File: config.mk
export PLATFORM = asap7
export DESIGN_NAME = crc_frame_check
export DESIGN_NICKNAME = d
export VERILOG_FILES = /design/src/rtl/crc_frame_check.sv
export SDC_FILE = /design/constraint.sdc
export NUM_CORES = 1
export LEC_CHECK = 0
export ABC_AREA = 1
export BUFFER_PORTS_ARGS = -buffer_cell BUFx4_ASAP7_75t_R
export CORE_UTILIZATION = 50
export CORNER = WC
export CTS_BUF_LIST = BUFx8_ASAP7_75t_R
export DETAILED_ROUTE_END_ITERATION = 10
export GPL_TIMING_DRIVEN = 0
export PLACE_DENSITY = 0.7
export SLEW_MARGIN = 30
export SYNTH_ARGS = -nofsm -noshare
export SYNTH_HDL_FRONTEND = slang
export SYNTH_SLANG_ARGS = --single-unit
File: constraint.sdc
# times in ps, capacitances in fF
create_clock -name clk -period 800 [get_ports clk]
set_clock_uncertainty 10 [all_clocks]
set_input_delay 240 -clock clk [delete_from_list [all_inputs] [get_ports clk]]
set_output_delay 240 -clock clk [all_outputs]
set_load 2 [all_outputs]
File: src/rtl/crc_frame_check.sv
// rtl/crc_frame_check.sv - CRC-8 frame checker: buffers payload, checks trailing CRC, drains tagged bytes
// Optional: define CRC_DROP_BAD_EN to discard failed frames instead of draining them with out_err=1.
module crc_frame_check #(
  parameter int          FRAME_BYTES = 8,
  parameter logic [7:0]  POLY        = 8'h07,
  parameter logic [7:0]  INIT        = 8'h00
) (
  input  logic        clk,
  input  logic        reset,
  input  logic [7:0]  in_data,
  input  logic        in_valid,
  output logic        in_ready,
  output logic [7:0]  out_data,
  output logic        out_valid,
  input  logic        out_ready,
  output logic        out_last,
  output logic        out_err,
  output logic        crc_ok,
  output logic        crc_err,
  output logic [15:0] err_count
);

  localparam int             IW       = $clog2(FRAME_BYTES);
  localparam logic [IW-1:0]  LAST_IDX = IW'(FRAME_BYTES - 1);
  localparam logic [IW-1:0]  LAST_PAY = IW'(FRAME_BYTES - 2);

  typedef enum logic [1:0] {RECV, CHECK, DRAIN} state_e;

  state_e        state_q;
  logic [IW-1:0] idx_q;
  logic [IW-1:0] rptr_q;
  logic [7:0]    crc_q;
  logic [7:0]    crc_d;
  logic [7:0]    buf_q [FRAME_BYTES-1];
  logic          crc_ok_q;
  logic          crc_err_q;
  logic          out_err_q;
  logic [15:0]   err_cnt_q;
  logic          in_fire;
  logic          out_fire;

  function automatic logic [7:0] crc8_byte(input logic [7:0] c_in, input logic [7:0] d);
    logic [7:0] c;
    c = c_in ^ d;
    for (int i = 0; i < 8; i++) begin
      c = c[7] ? ((c << 1) ^ POLY) : (c << 1);
    end
    return c;
  endfunction

  assign crc_d     = crc8_byte(crc_q, in_data);
  assign in_ready  = (state_q == RECV);
  assign out_valid = (state_q == DRAIN);
  assign in_fire   = in_valid & in_ready;
  assign out_fire  = out_valid & out_ready;
  assign out_data  = out_valid ? buf_q[rptr_q] : 8'h00;
  assign out_last  = out_valid && (rptr_q == LAST_PAY);
  assign out_err   = out_err_q;
  assign crc_ok    = crc_ok_q;
  assign crc_err   = crc_err_q;
  assign err_count = err_cnt_q;

  always_ff @(posedge clk) begin
    if (in_fire && (idx_q != LAST_IDX)) begin
      buf_q[idx_q] <= in_data;
    end
  end

  always_ff @(posedge clk or negedge reset) begin
    if (!reset) begin
      state_q   <= RECV;
      idx_q     <= '0;
      rptr_q    <= '0;
      crc_q     <= INIT;
      crc_ok_q  <= 1'b0;
      crc_err_q <= 1'b0;
      out_err_q <= 1'b0;
      err_cnt_q <= 16'h0000;
    end else begin
      crc_ok_q  <= 1'b0;
      crc_err_q <= 1'b0;
      case (state_q)
        RECV: begin
          if (in_fire) begin
            // The final byte of the frame is the received CRC, not payload.
            if (idx_q == LAST_IDX) begin
              crc_ok_q  <= (in_data == crc_q);
              crc_err_q <= (in_data != crc_q);
              state_q   <= CHECK;
            end else begin
              crc_q <= crc_d;
              idx_q <= idx_q + IW'(1);
            end
          end
        end
        CHECK: begin
          rptr_q <= '0;
          if (crc_err_q && (err_cnt_q != 16'hFFFF)) begin
            err_cnt_q <= err_cnt_q + 16'd1;
          end
`ifdef CRC_DROP_BAD_EN
          out_err_q <= 1'b0;
          if (crc_err_q) begin
            state_q <= RECV;
            crc_q   <= INIT;
            idx_q   <= '0;
          end else begin
            state_q <= DRAIN;
          end
`else
          out_err_q <= crc_err_q;
          state_q   <= DRAIN;
`endif
        end
        DRAIN: begin
          if (out_fire) begin
            if (rptr_q == LAST_PAY) begin
              state_q   <= RECV;
              crc_q     <= INIT;
              idx_q     <= '0;
              rptr_q    <= '0;
              out_err_q <= 1'b0;
            end else begin
              rptr_q <= rptr_q + IW'(1);
            end
          end
        end
        default: state_q <= RECV;
      endcase
    end
  end

endmodule

== Yosys cells after proc, flatten, opt, wreduce, memory -nomap -nowiden ==
Memory sizes are Yosys's and may differ from the RTL's.
Index checks and enable logic that the tools add are counted.

* Reductions and logical operators: 11
* Mux-type cells: 38
* Add/sub/neg operators: 3
* Bitwise gates (word level): 11
* Divide/modulo/power cells: 0
* Multipliers: 0
* Shift-type cells: 0
* Equal/unequal tests: 13
* $lt $le $gt $ge: 0

{| class="wikitable"
|+ Operators by type and width
! operator !! number
|-
| $mux 3 || 14
|-
| $mux 8 || 5
|-
| $not 3->3 || 8
|-
| $add 16x1->16 const B || 1
|-
| $ne 16x16->1 const B || 1
|-
| $pmux 8 s2 || 1
|-
| $pmux 3 s2 || 2
|-
| $mux 1 || 10
|-
| $eq 8x8->1 || 1
|-
| $mux 2 || 4
|-
| $ne 2x1->1 const B || 4
|-
| $ne 8x8->1 || 1
|-
| $xor 8x8->8 || 1
|-
| $add 3x1->3 const B || 2
|-
| $eq 3x3->1 const B || 2
|-
| $pmux 2 s3 || 1
|-
| $reduce_and 5->1 || 1
|-
| $reduce_and 2->1 || 2
|-
| $reduce_and 4->1 || 1
|-
| $reduce_bool 2->1 || 2
|-
| $logic_and 1x1->1 || 3
|-
| $ne 3x3->1 const B || 1
|-
| $reduce_and 3->1 || 1
|-
| $and 1x1->1 || 2
|-
| 5 further kinds || 5
|}

* Bits in latches: 0
* ROM bits: 0
* Bits in writable memories: 56
* Output and inout bits: 30
* Register bits after elaboration: 35
* Input port bits: 12
* Memories: 1

{| class="wikitable"
|+ Memory list
! name !! depth !! bits a word !! read ports !! clocked after memory_dff !! write ports !! line !! source
|-
| buf_q || 7 || 8 || 1 || 0 || 1 || 34 || <nowiki>logic [7:0] buf_q [FRAME_BYTES-1];</nowiki>
|}

== Logic depth before layout (Yosys ltp) ==
Gate-level depths: netlist (run 1).

* Word-level depth: 20
* Depth in mapped cells: 9
* Depth with buffers taken out: 8

== Worst setup path after synthesis (run 1) ==
No wires, ideal clock.

* Path kind: register to output
* Start: register rptr_q[0]
* End: output out_data[6]
* Required time: 550.0 ps
* Path buffers: 2
* Arrival: 324.2 ps
* Path slack: 225.8 ps
* Cell stages (with the launch flop): 7
* Cells stage by stage: DFFASRHQNx1 -> BUFx2 -> INVx1 -> BUFx2 -> AOI21x1 -> OA21x2 -> OA21x2

* Cells in the longest elaborated chain, start to end: 2

{| class="wikitable"
|+ RTL lines
! element !! line !! source
|-
| start, declared || 31 || <nowiki>logic [IW-1:0] rptr_q;</nowiki>
|-
| start signal, assigned || 124 || <nowiki>rptr_q <= rptr_q + IW'(1);</nowiki>
|-
| $mem_v2 7x8 || -- ||
|-
| $mux 8 || 56 || <nowiki>assign out_data = out_valid ? buf_q[rptr_q] : 8'h00;</nowiki>
|-
| end, declared || 13 || <nowiki>output logic [7:0] out_data,</nowiki>
|}

Every way passes these cells.

== Final worst setup path (run 1) ==
Same ends and word-level chain as after synthesis.

==> impl_results.md, run 1 <==
- Share of cells above drive strength 1: 0.3200
- Io pins: 42
- Hold Crit Depth: 1
- CTS tree: done
- Average size of a mapped cell: 0.1336 sq um
- CTS sink count: 91
- Period utilisation layout: 0.9098
- Final setup violation count: 0
- Sequential share of power: 0.358
- Area growth, synth to finish: 13.66%
- Clk pwr share: 0.136
- Reg-to-Reg End: err_count[10]$_DFFE_PN0P_
- # DRC: 0
- Number of buffer and inverter stages on the critical path: 4
- Crit path largest cell delay: roughly 86 ps
- WP data arrival: 478 ps
- CP Class: reg -> out
- Die Wd: ~14 microns
- Outcome: finished clean
- Initial Util: 0.5062
- Row Count: 45
- Post-route cell area: 85.31 sq um
- Placed Cells: 724
- Post-cts sizing count: 0
- Grt ovf: 0
- Async set or reset register ratio after synthesis: 0.3846
- Max-Cap Viols: 0
- Die ar.: 203.1 sq um
- Port Buffers: 38
- Yosys Warn Count: 1
- Fmax: ~1400 MHz
- Hold Crit Endpoint: err_count[15]$_DFFE_PN0P_
- Drt wl/cell: approximately 1.9 microns
- Setup TNS: 0 ps
- Initial DRT Pass Iterations: 4
- Hpwl dp: approximately 1.0 mm
- Area of the core: between 100 and 150 sq um
- Power per cell area: 6451 nW/um^2
- Mapped cell area: between 70 and 80 sq um
- Fin. max-slew vios: 0
- Overall routing resource usage: 0.08691
- Ys flop type: DFFHQNx1
- Postcts setup bufs: 0
- Largest net degree at the start of global routing: 36
- Clock latency on the worst-skew pair: approximately 80 ps
- P_int: approximately 0.34 mW
- Cts hold-fix bufs: 0
- Register area share after synthesis: 0.3943
- Non-filler cells, final: 740
- Total number of vias: approximately 5000
- Final hold violation count: 0
- Headroom to the max-slew limit: 0.4859
- Clk pin slew, worst setup/hold paths: 26 ps
- Height of the die: between 10 and 15 microns
- Leak: slightly below 1000 nW
- First-pass GRT wire length: approximately 2.3 mm
- Final ANT Viol Nets: 0
- FF+latch count, synth: 91
- Worst R2R Start: err_count[1]$_DFFE_PN0P_
- Num CTS Buffers: 9
- Setup repair after global routing missed its margin: no
- Leading area contributor after synthesis: DFFHQNx1
- Root Buffer: BUFx8
- Reg2Reg Setup Slack: 322 ps
- FF-to-FF path depth: 8
- VDD IR max: 2073 uV
- H-Tree Depth: 3
- Startpoint types: flip-flop
- Crit Path Max Fanout: 10
- CP Capture Type: primary output
- Comb pwr share: 0.506
- Area of placed instances: between 80 and 90 sq um
- Routed vias/inst: between 6 and 7
- Net switching power: approximately 0.21 mW
- Final Critical Period: roughly 730 ps
- Initial DRC count: a little over 70
- Critical path's slowest cell: DFFASRHQNx1
- Layout Nets: ~660
- Most frequent cells in the layout: NAND2x1, INVx1, OA21x2
- WL final: around 1.4 mm
- Ranking of synthesized cells by area: DFFHQNx1, DFFASRHQNx1, NAND2x1
- Post-synth top area share: 0.2176
- Vias in the first global route: approximately 4700
- Synth cell types: 36
- Commonest non-fill, non-tap cell in the layout: NAND2x1
- Crit path cell chain: BUFx2, INVx1, BUFx2, AOI21x1, OA21x2, OA21x2, BUFx4
- Delay-heaviest family, CP: buffers and inverters
- Min-delay worst type: reg -> reg
- Placer Congestion: 0.5665
- Sw frac: 0.3754
- Synth Instances: ~560
- Hold path start: err_count[15]$_DFFE_PN0P_
- Worst Tran Pin Value: 164.5 ps
- Critical Path RT: roughly 550 ps
- Number of diodes: 0
- CTS max path bufs: 2
metal layers:
layer,wire (microns),vias to the layer above,track usage
M4,94,49,0.02390
M7,0,-,0
M6,0,0,0
M2,564,2711,0.1989
M5,32,0,0.02232
M1,-,1947,-
M3,702,178,0.1771
Yosys cell counts (3+ instances only):
cell type     n
XNOR2x2       6
OAI21x1      40
NOR2x1       23
NOR2x2        5
DFFHQNx1     56
AO21x1       25
AOI21x1      27
OA21x2       65
AOI22x1       4
NAND2x1      92
OAI22x1       5
BUFx2        10
INVx2         4
BUFx6f        3
BUFx3        11
AND2x2       10
AO22x1        9
DFFASRHQNx1  35
AND3x1       13
INVx1        64
NAND2x2       4
XOR2x2       21
BUFx4f        4
OR3x1         8
registers in the layout, summed over array words and instances, names as in the netlist:
signal / cells
crc_err: 1
crc_ok: 1
err_count: 16
out_err: 1
idx_q: 3
buf_q: 56
crc_q: 8
rptr_q: 3
state_q: 2
logic make-up after synthesis:
group	Yosys count	synth area share
xor+xnor	27	0.05769
other cells	1	0.0005828
simple gates	167	0.2098
compound gates	175	0.2549
flops	91	0.3943
buf+inv	101	0.08275
layout make-up:
cell class / instances / area, sq um
fillers: 791 / 62.97
multi-input cells: 369 / 39.21
flip-flops and latches: 91 / 29.60
repair buffers: 38 / 3.878
inverters: 72 / 3.353
plain buffers: 29 / 2.858
well taps: 90 / 2.624
clock buffers: 10 / 1.750
tie cells: 35 / 1.531
clock inverters: 6 / 0.5103
how the worst max path moves through the flow:
stage	slack (ps)	cells past startpoint	start	to
5_1_grt	52	8	rptr_q[1]$_DFFE_PN0P_	out_data[2]
2_1_floorplan	226	6	rptr_q[0]$_DFFE_PN0P_	out_data[6]
6_report	72	7	rptr_q[0]$_DFFE_PN0P_	out_data[6]
3_3_place_gp	160	7	rptr_q[0]$_DFFE_PN0P_	out_data[6]
3_5_place_dp	157	7	rptr_q[0]$_DFFE_PN0P_	out_data[6]
4_1_cts	69	7	rptr_q[0]$_DFFE_PN0P_	out_data[6]
metrics by stage:
step           utilization  hold slack, ps  power [mW]  setup slack, ps
6_report            0.5753           69.92      0.5503            72.18
5_1_grt             0.5753           72.98      0.5714            52.48
4_1_cts             0.5753           70.80      0.5523            68.85
3_5_place_dp        0.5601           70.99      0.4781            156.9
3_3_place_gp        0.5601           70.23      0.4742            160.3
2_1_floorplan            -           67.62      0.4392            225.8
power groups by stage:
stage          logic, mW  registers [mW]  clock network, mW
2_1_floorplan      0.243           0.197                  0
3_3_place_gp       0.274           0.200                  0
3_5_place_dp       0.278           0.200                  0
4_1_cts            0.279           0.197             0.0762
5_1_grt            0.293           0.199             0.0794
6_report           0.278           0.197             0.0749
(Power assumes the default switching activity.)
==> run 2, diff against run 1 <==
- PLACE_DENSITY: 0.7 -> 0.73
- clock period: 800 -> 610 ps (I/O delays scaled with it)
==> impl_results.md, run 2 (synthesized netlist as in run 1, its figures left out) <==
- Commonest non-fill, non-tap cell in the layout: NAND2x1 (unchanged)
- Fin. max-slew vios: 0 (unchanged)
- Largest net degree at the start of global routing: 36 (unchanged)
- Worst setup startpoint: rptr_q[0]$_DFFE_PN0P_ (unchanged)
- Min-delay worst type: reg -> reg (unchanged)
- WP data arrival: 413 ps (was 478 ps)
- CP Class: reg -> out (unchanged)
- M4 WL: 99 microns (was 94 microns)
- Share of cells above drive strength 1: 0.3419 (was 0.3200)
- Height of the die: 14.25 microns (unchanged)
- Total number of vias: 4964 (was 4885)
- Worst R2R Start: rptr_q[1]$_DFFE_PN0P_ (was err_count[1]$_DFFE_PN0P_)
- M3 WL: 725 microns (was 702 microns)
- Setup repair after global routing missed its margin: yes (was no)
- Number of diodes: 0 (unchanged)
- VDD IR max: 2568 uV (was 2073 uV)
- Placer Congestion: 0.5514 (was 0.5665)
- CTS max path bufs: 2 (unchanged)
- Final Critical Period: roughly 600 ps
- Wl on M2: 550 microns (was 564 microns)
- Vias in the first global route: 4856 (was 4743)
- H-Tree Depth: 3 (unchanged)
- Initial DRT Pass Iterations: 3 (was 4)
- WL final: 1.405 mm (was 1.393 mm)
- Hold WS: 71.40 ps (was 69.92 ps)
- Max reg flops: 56 (unchanged)
- Critical Path RT: 417 ps (was 550 ps)
- Most frequent cells in the layout: NAND2x1, OA21x2, INVx1 (was NAND2x1, INVx1, OA21x2)
- Grt ovf: 0 (unchanged)
- Port Buffers: 38 (unchanged)
- Final hold violation count: 0 (unchanged)
- Startpoint types: flip-flop (unchanged)
- Top reg by flops: buf_q (unchanged)
- Crit path cell chain: BUFx6f, BUFx12f, AO21x1, AO21x1, OAI21x1, NAND2x1, AOI21x1, BUFx6f (was BUFx2, INVx1, BUFx2, AOI21x1, OA21x2, OA21x2, BUFx4)
- Headroom to the max-slew limit: 0.4920 (was 0.4859)
- Area of placed instances: 83.05 sq um (unchanged)
- Num CTS Buffers: 9 (unchanged)
- Fin worst setup slack: 4.018 ps (was 72.18 ps)
- Root Buffer: BUFx8 (unchanged)
- Stages on worst setup path: 8 (was 7)
- Leak: 1032 nW (was 993.3 nW)
- Clk pin slew, worst setup/hold paths: 29 ps (was 26 ps)
- Layout Nets: 665 (was 657)
- CTS tree: done (unchanged)
- Die ar.: 203.1 sq um (unchanged)
- Row Count: 45 (unchanged)
- Die Wd: 14.25 microns (unchanged)
- Delay-heaviest family, CP: compound AO/OA/AOI/OAI gates (was buffers and inverters)
- Reg2Reg Setup Slack: 126 ps (was 322 ps)
- Final ANT Viol Nets: 0 (unchanged)
- Worst Tran Pin Value: 162.6 ps (was 164.5 ps)
- Filler cell count: 784 (was 791)
- Crit path largest cell delay: 94 ps (was 86 ps)
- First-pass GRT wire length: 2.319 mm (was 2.299 mm)
- Drt wl/cell: 1.878 microns (was 1.882 microns)
- CTS sink count: 91 (unchanged)
- FF-to-FF path depth: 10 (was 8)
- Register Area: 29.60 sq um (unchanged)
- Area growth, synth to finish: 16.90% (was 13.66%)
- Power per cell area: 8506 nW/um^2 (was 6451 nW/um^2)
- Initial DRC count: 82 (was 72)
- Crit Path Max Fanout: 10 (unchanged)
- Pre-CTS setup slack: 20.18 ps (was 156.9 ps)
- Cts hold-fix bufs: 0 (unchanged)
- CP endpoint: out_data[1] (was out_data[6])
- Max-Cap Viols: 0 (unchanged)
- Routed vias/inst: 6.636 (was 6.601)
- # DRC: 0 (unchanged)
- Area of the core: 148.3 sq um (unchanged)
- Reg-to-Reg End: crc_q[4]$_DFFE_PN0P_ (was err_count[10]$_DFFE_PN0P_)
- CP Capture Type: primary output (unchanged)
- Fmax: 1650 MHz
- Hpwl dp: 1.044 mm (about the same)
- Initial Util: 0.5062 (unchanged)
- Io pins: 42 (unchanged)
- Period utilisation layout: 0.9934
- Area of the multi-input gates: 39.41 sq um (was 39.21 sq um)
- Number of buffer and inverter stages on the critical path: 3 (was 4)
- Overall routing resource usage: 0.08694 (was 0.08691)
- Clock latency on the worst-skew pair: 79 ps (was 78 ps)
- Final setup violation count: 0 (unchanged)
- Critical path's slowest cell: DFFASRHQNx1 (unchanged)
- Post-route cell area: 87.74 sq um (was 85.31 sq um)
- Outcome: finished clean (unchanged)
-- run 2: cell count changes in the layout (fill, tap and decap cells not counted), sizes merged --
cell     change
BUF          +7
CKINVDC      +4
INV          -3
-- run 2: layout make-up --
type | instances | area share
Multi-Input combinational cell | 369 | 0.4492
Sequential cell | 91 | 0.3373
Timing Repair Buffer | 46 | 0.05367
Inverter | 72 | 0.03988
Buffer | 29 | 0.03789
Tap cell | 90 | 0.02991
Clock buffer | 9 | 0.01795
Tie cell | 35 | 0.01745
Clock inverter | 7 | 0.01678
-- run 2: timing repair --
item / 4_1_cts / 5_1_grt
setup endpoints to repair: 8 / 8
gates cloned: 1 / 0
setup buffers: 7 / 0
pin swaps: 3 / 1
gates resized for setup: 25 / 11
-- run 2: through the flow --
step / cells / TNS, ps / util / total power, mW
floorplan: 596 / 0 / - / 0.5758
global placement: 724 / 0 / 0.5601 / 0.6211
detailed placement: 724 / 0 / 0.5601 / 0.6266
CTS: 748 / 0 / 0.5896 / 0.7421
global route: 748 / -29.83 / 0.5917 / 0.7735
finish: 748 / 0 / 0.5917 / 0.7463
-- run 2: routing by layer --
layer  vias to the layer above  global-route usage  part of all wire
M2                        2753              0.1960              0.39
M4                          45             0.01855             0.070
M6                           0                   0                 0
M5                           0             0.02232             0.021
M3                         203              0.1836              0.52
M1                        1963                   -                 -
M7                           -                   0                 0
-- run 2: worst min-delay path by stage --
stage / start / endpoint / depth (start not counted)
2_1_floorplan: err_count[15]$_DFFE_PN0P_ / err_count[15]$_DFFE_PN0P_ / 1
3_3_place_gp: err_count[15]$_DFFE_PN0P_ / err_count[15]$_DFFE_PN0P_ / 1
3_5_place_dp: err_count[15]$_DFFE_PN0P_ / err_count[15]$_DFFE_PN0P_ / 1
4_1_cts: err_count[15]$_DFFE_PN0P_ / err_count[15]$_DFFE_PN0P_ / 1
5_1_grt: err_count[15]$_DFFE_PN0P_ / err_count[15]$_DFFE_PN0P_ / 1
6_report: err_count[15]$_DFFE_PN0P_ / err_count[15]$_DFFE_PN0P_ / 1
-- run 2: where the power goes --
part | internal [mW] | leakage (nW) | switching, mW
logic | 0.199 | 738 | 0.188
clock network | 0.0448 | 40.7 | 0.0547
registers | 0.218 | 253 | 0.0398
total | 0.462 | 1030 | 0.283
==> run 3, diff against run 2 <==
==> constraint.sdc (replaced) <==
# times in ps, capacitances in fF
create_clock -name clk -period 610 [get_ports clk]
set_clock_uncertainty 10 [all_clocks]
set_input_delay 61 -clock clk [delete_from_list [all_inputs] [get_ports clk]]
set_output_delay 61 -clock clk [all_outputs]
set_load 2 [all_outputs]
==> impl_results.md, run 3 (synthesized netlist as in run 1, its figures left out) <==
- Final core utilization: 0.5811 (was 0.5917)
- M4 WL: 95 microns (was 99 microns)
- Leak: 993.8 nW (was 1032 nW)
- CTS max path bufs: 2 (unchanged)
- Largest net degree at the start of global routing: 36 (unchanged)
- Delay-heaviest family, CP: buffers and inverters (was compound AO/OA/AOI/OAI gates)
- Final setup violation count: 0 (unchanged)
- # DRC: 0 (unchanged)
- Height of the die: 14.25 microns (unchanged)
- Setup repair after global routing missed its margin: no (was yes)
- Sw frac: 0.3806 (was 0.3791)
- Outcome: finished clean (unchanged)
- Net switching power: 0.2751 mW (was 0.2829 mW)
- Worst Tran Pin Value: 162.6 ps (about the same)
- Clock latency on the worst-skew pair: 79 ps (about the same)
- Post-route cell area: 86.17 sq um (was 87.74 sq um)
- Sequential share of power: 0.357 (was 0.346)
- Final hold violation count: 0 (unchanged)
- Clk pwr share: 0.138 (was 0.133)
- Fmax: 1788 MHz (was 1650 MHz)
- WL final: 1.392 mm (was 1.405 mm)
- VDD IR max: 2515 uV (was 2568 uV)
- Layout Nets: 658 (was 665)
- Initial DRC count: 75 (was 82)
- CTS sink count: 91 (unchanged)
- Setup TNS: 0 ps (unchanged)
- Wl on M2: 548 microns (was 550 microns)
- Crit Path Max Fanout: 10 (unchanged)
- Pre-CTS setup slack: 131.4 ps (was 20.18 ps)
- Crit path cell chain: BUFx6f, INVx1, BUFx2, NOR2x1, OA21x2, AOI22x1, AOI21x1, BUFx4 (was BUFx6f, BUFx12f, AO21x1, AO21x1, OAI21x1, NAND2x1, AOI21x1, BUFx6f)
- FF-to-FF path depth: 8 (was 10)
- Final Critical Period: 559.3 ps (was 606.0 ps)
- Number of diodes: 0 (unchanged)
- M3 Usage GRT: 0.1807 (was 0.1836)
- Critical Path RT: 539 ps (was 417 ps)
- GR M4 Demand/Resource: 0.01836 (was 0.01855)
- Die ar.: 203.1 sq um (unchanged)
- Root Buffer: BUFx8 (unchanged)
- CTS tree: done (unchanged)
- WP data arrival: 488 ps (was 413 ps)
- Max-Cap Viols: 0 (unchanged)
- Hold WS: 16.30 ps (was 71.40 ps)
- Hpwl dp: 1.044 mm (unchanged)
- Top reg by flops: buf_q (unchanged)
- First-pass GRT wire length: 2.296 mm (was 2.319 mm)
- Most frequent cells in the layout: NAND2x1, OA21x2, INVx1 (unchanged)
- CP Class: reg -> out (unchanged)
- Min-delay worst type: in -> async (was reg -> reg)
- Fin worst setup slack: 50.69 ps (was 4.018 ps)
- Non-filler cells, final: 741 (was 748)
- GRT M2 Usage: 0.1957 (was 0.1960)
- Max reg flops: 56 (unchanged)
- Placed Cells: 724 (unchanged)
- Die Wd: 14.25 microns (unchanged)
- Headroom to the max-slew limit: 0.4920 (about the same)
- Area of placed instances: 83.05 sq um (unchanged)
- Filler cell count: 797 (was 784)
- Pwr Total: 0.7228 mW (was 0.7463 mW)
- Commonest non-fill, non-tap cell in the layout: NAND2x1 (unchanged)
- Comb pwr share: 0.506 (was 0.520)
- Area of the core: 148.3 sq um (unchanged)
- Clk pin slew, worst setup/hold paths: 28 ps (was 29 ps)
- Fin. max-slew vios: 0 (unchanged)
- Vias in the first global route: 4806 (was 4856)
- H-Tree Depth: 3 (unchanged)
- Row Count: 45 (unchanged)
- Routed vias/inst: 6.594 (was 6.636)
- Initial DRT Pass Iterations: 4 (was 3)
- Number of buffer and inverter stages on the critical path: 4 (was 3)
- Grt ovf: 0 (unchanged)
- Power per cell area: 8389 nW/um^2 (was 8506 nW/um^2)
- Stages on worst setup path: 8 (unchanged)
- Total number of vias: 4886 (was 4964)
- Overall routing resource usage: 0.08616 (was 0.08694)
- Post-cts sizing count: 0 (was 25)
- Io pins: 42 (unchanged)
- Initial Util: 0.5062 (unchanged)
- P_int: 0.4467 mW (was 0.4624 mW)
- Placer Congestion: 0.5514 (unchanged)
- CP Capture Type: primary output (unchanged)
- M3 WL: 718 microns (was 725 microns)
- Num CTS Buffers: 9 (unchanged)
- Period utilisation layout: 0.9169 (was 0.9934)
- Crit path largest cell delay: 94 ps (about the same)
- Port Buffers: 38 (unchanged)
- Critical path's slowest cell: DFFASRHQNx1 (unchanged)
- Share of cells above drive strength 1: 0.3226 (was 0.3419)
- Most Crowded Layer GR: M2 (unchanged)
- Final ANT Viol Nets: 0 (unchanged)
- Drt wl/cell: 1.879 microns (was 1.878 microns)
- Startpoint types: flip-flop (unchanged)
- Area growth, synth to finish: 14.80% (was 16.90%)
[run 3: cell type report]
class	instances	area, sq um	area share
clock buffer	9	1.575	0.01827
timing repair buffer	39	3.951	0.04585
tie	35	1.531	0.01777
multi-input combinational	369	39.21	0.4550
buffer	29	2.858	0.03316
clock inverter	7	1.473	0.01709
tap	90	2.624	0.03046
inverter	72	3.353	0.03892
sequential	91	29.60	0.3435
[run 3: worst paths after layout]
path | slack [ps] | startpoint | to
worst min-delay path | 16 | reset | err_count[7]$_DFFE_PN0P_
min in group clk | 30 | out_ready | state_q[1]$_DFFE_PN0P_
max in group asynchronous | 533 | reset | crc_q[7]$_DFFE_PN0P_
worst max-delay path | 51 | rptr_q[1]$_DFFE_PN0P_ | out_data[5]
worst min register to register | 71 | err_count[15]$_DFFE_PN0P_ | err_count[15]$_DFFE_PN0P_
worst max register to register | 132 | err_count[1]$_DFFE_PN0P_ | err_count[7]$_DFFE_PN0P_
[run 3: worst register-to-register path, stage by stage (launching register included)]
cell	delay, ps
DFFASRHQNx1	120
NOR2x2	45
NAND2x2	38
INVx3	19
AND2x4	33
AOI21x1	79
BUFx12f	60
OAI21x1	25
NAND2x2	20
[run 3: routing by layer]
| metal | vias up | part of all wire |
|---|---|---|
| M4 | 46 | 0.068 |
| M5 | 0 | 0.022 |
| M7 | - | 0 |
| M6 | 0 | 0 |
| M1 | 1949 | - |
| M3 | 201 | 0.52 |
| M2 | 2690 | 0.39 |
[run 3: power groups by stage]
| stage | logic, mW | registers (mW) | clock network (mW) |
|---|---|---|---|
| final | 0.366 | 0.258 | 0.0995 |
| after global routing | 0.385 | 0.261 | 0.104 |
| after CTS | 0.366 | 0.258 | 0.100 |
| after detailed placement | 0.364 | 0.262 | 0 |
| after global placement | 0.360 | 0.262 | 0 |
| after floorplan | 0.318 | 0.258 | 0 |
[run 3: what timing repair did]
action / CTS / global route
setup endpoints to repair: 0 / 0
setup buffers: 0 / 0
endpoints found under the hold margin: 35 / 0
hold buffers: 1 / 0
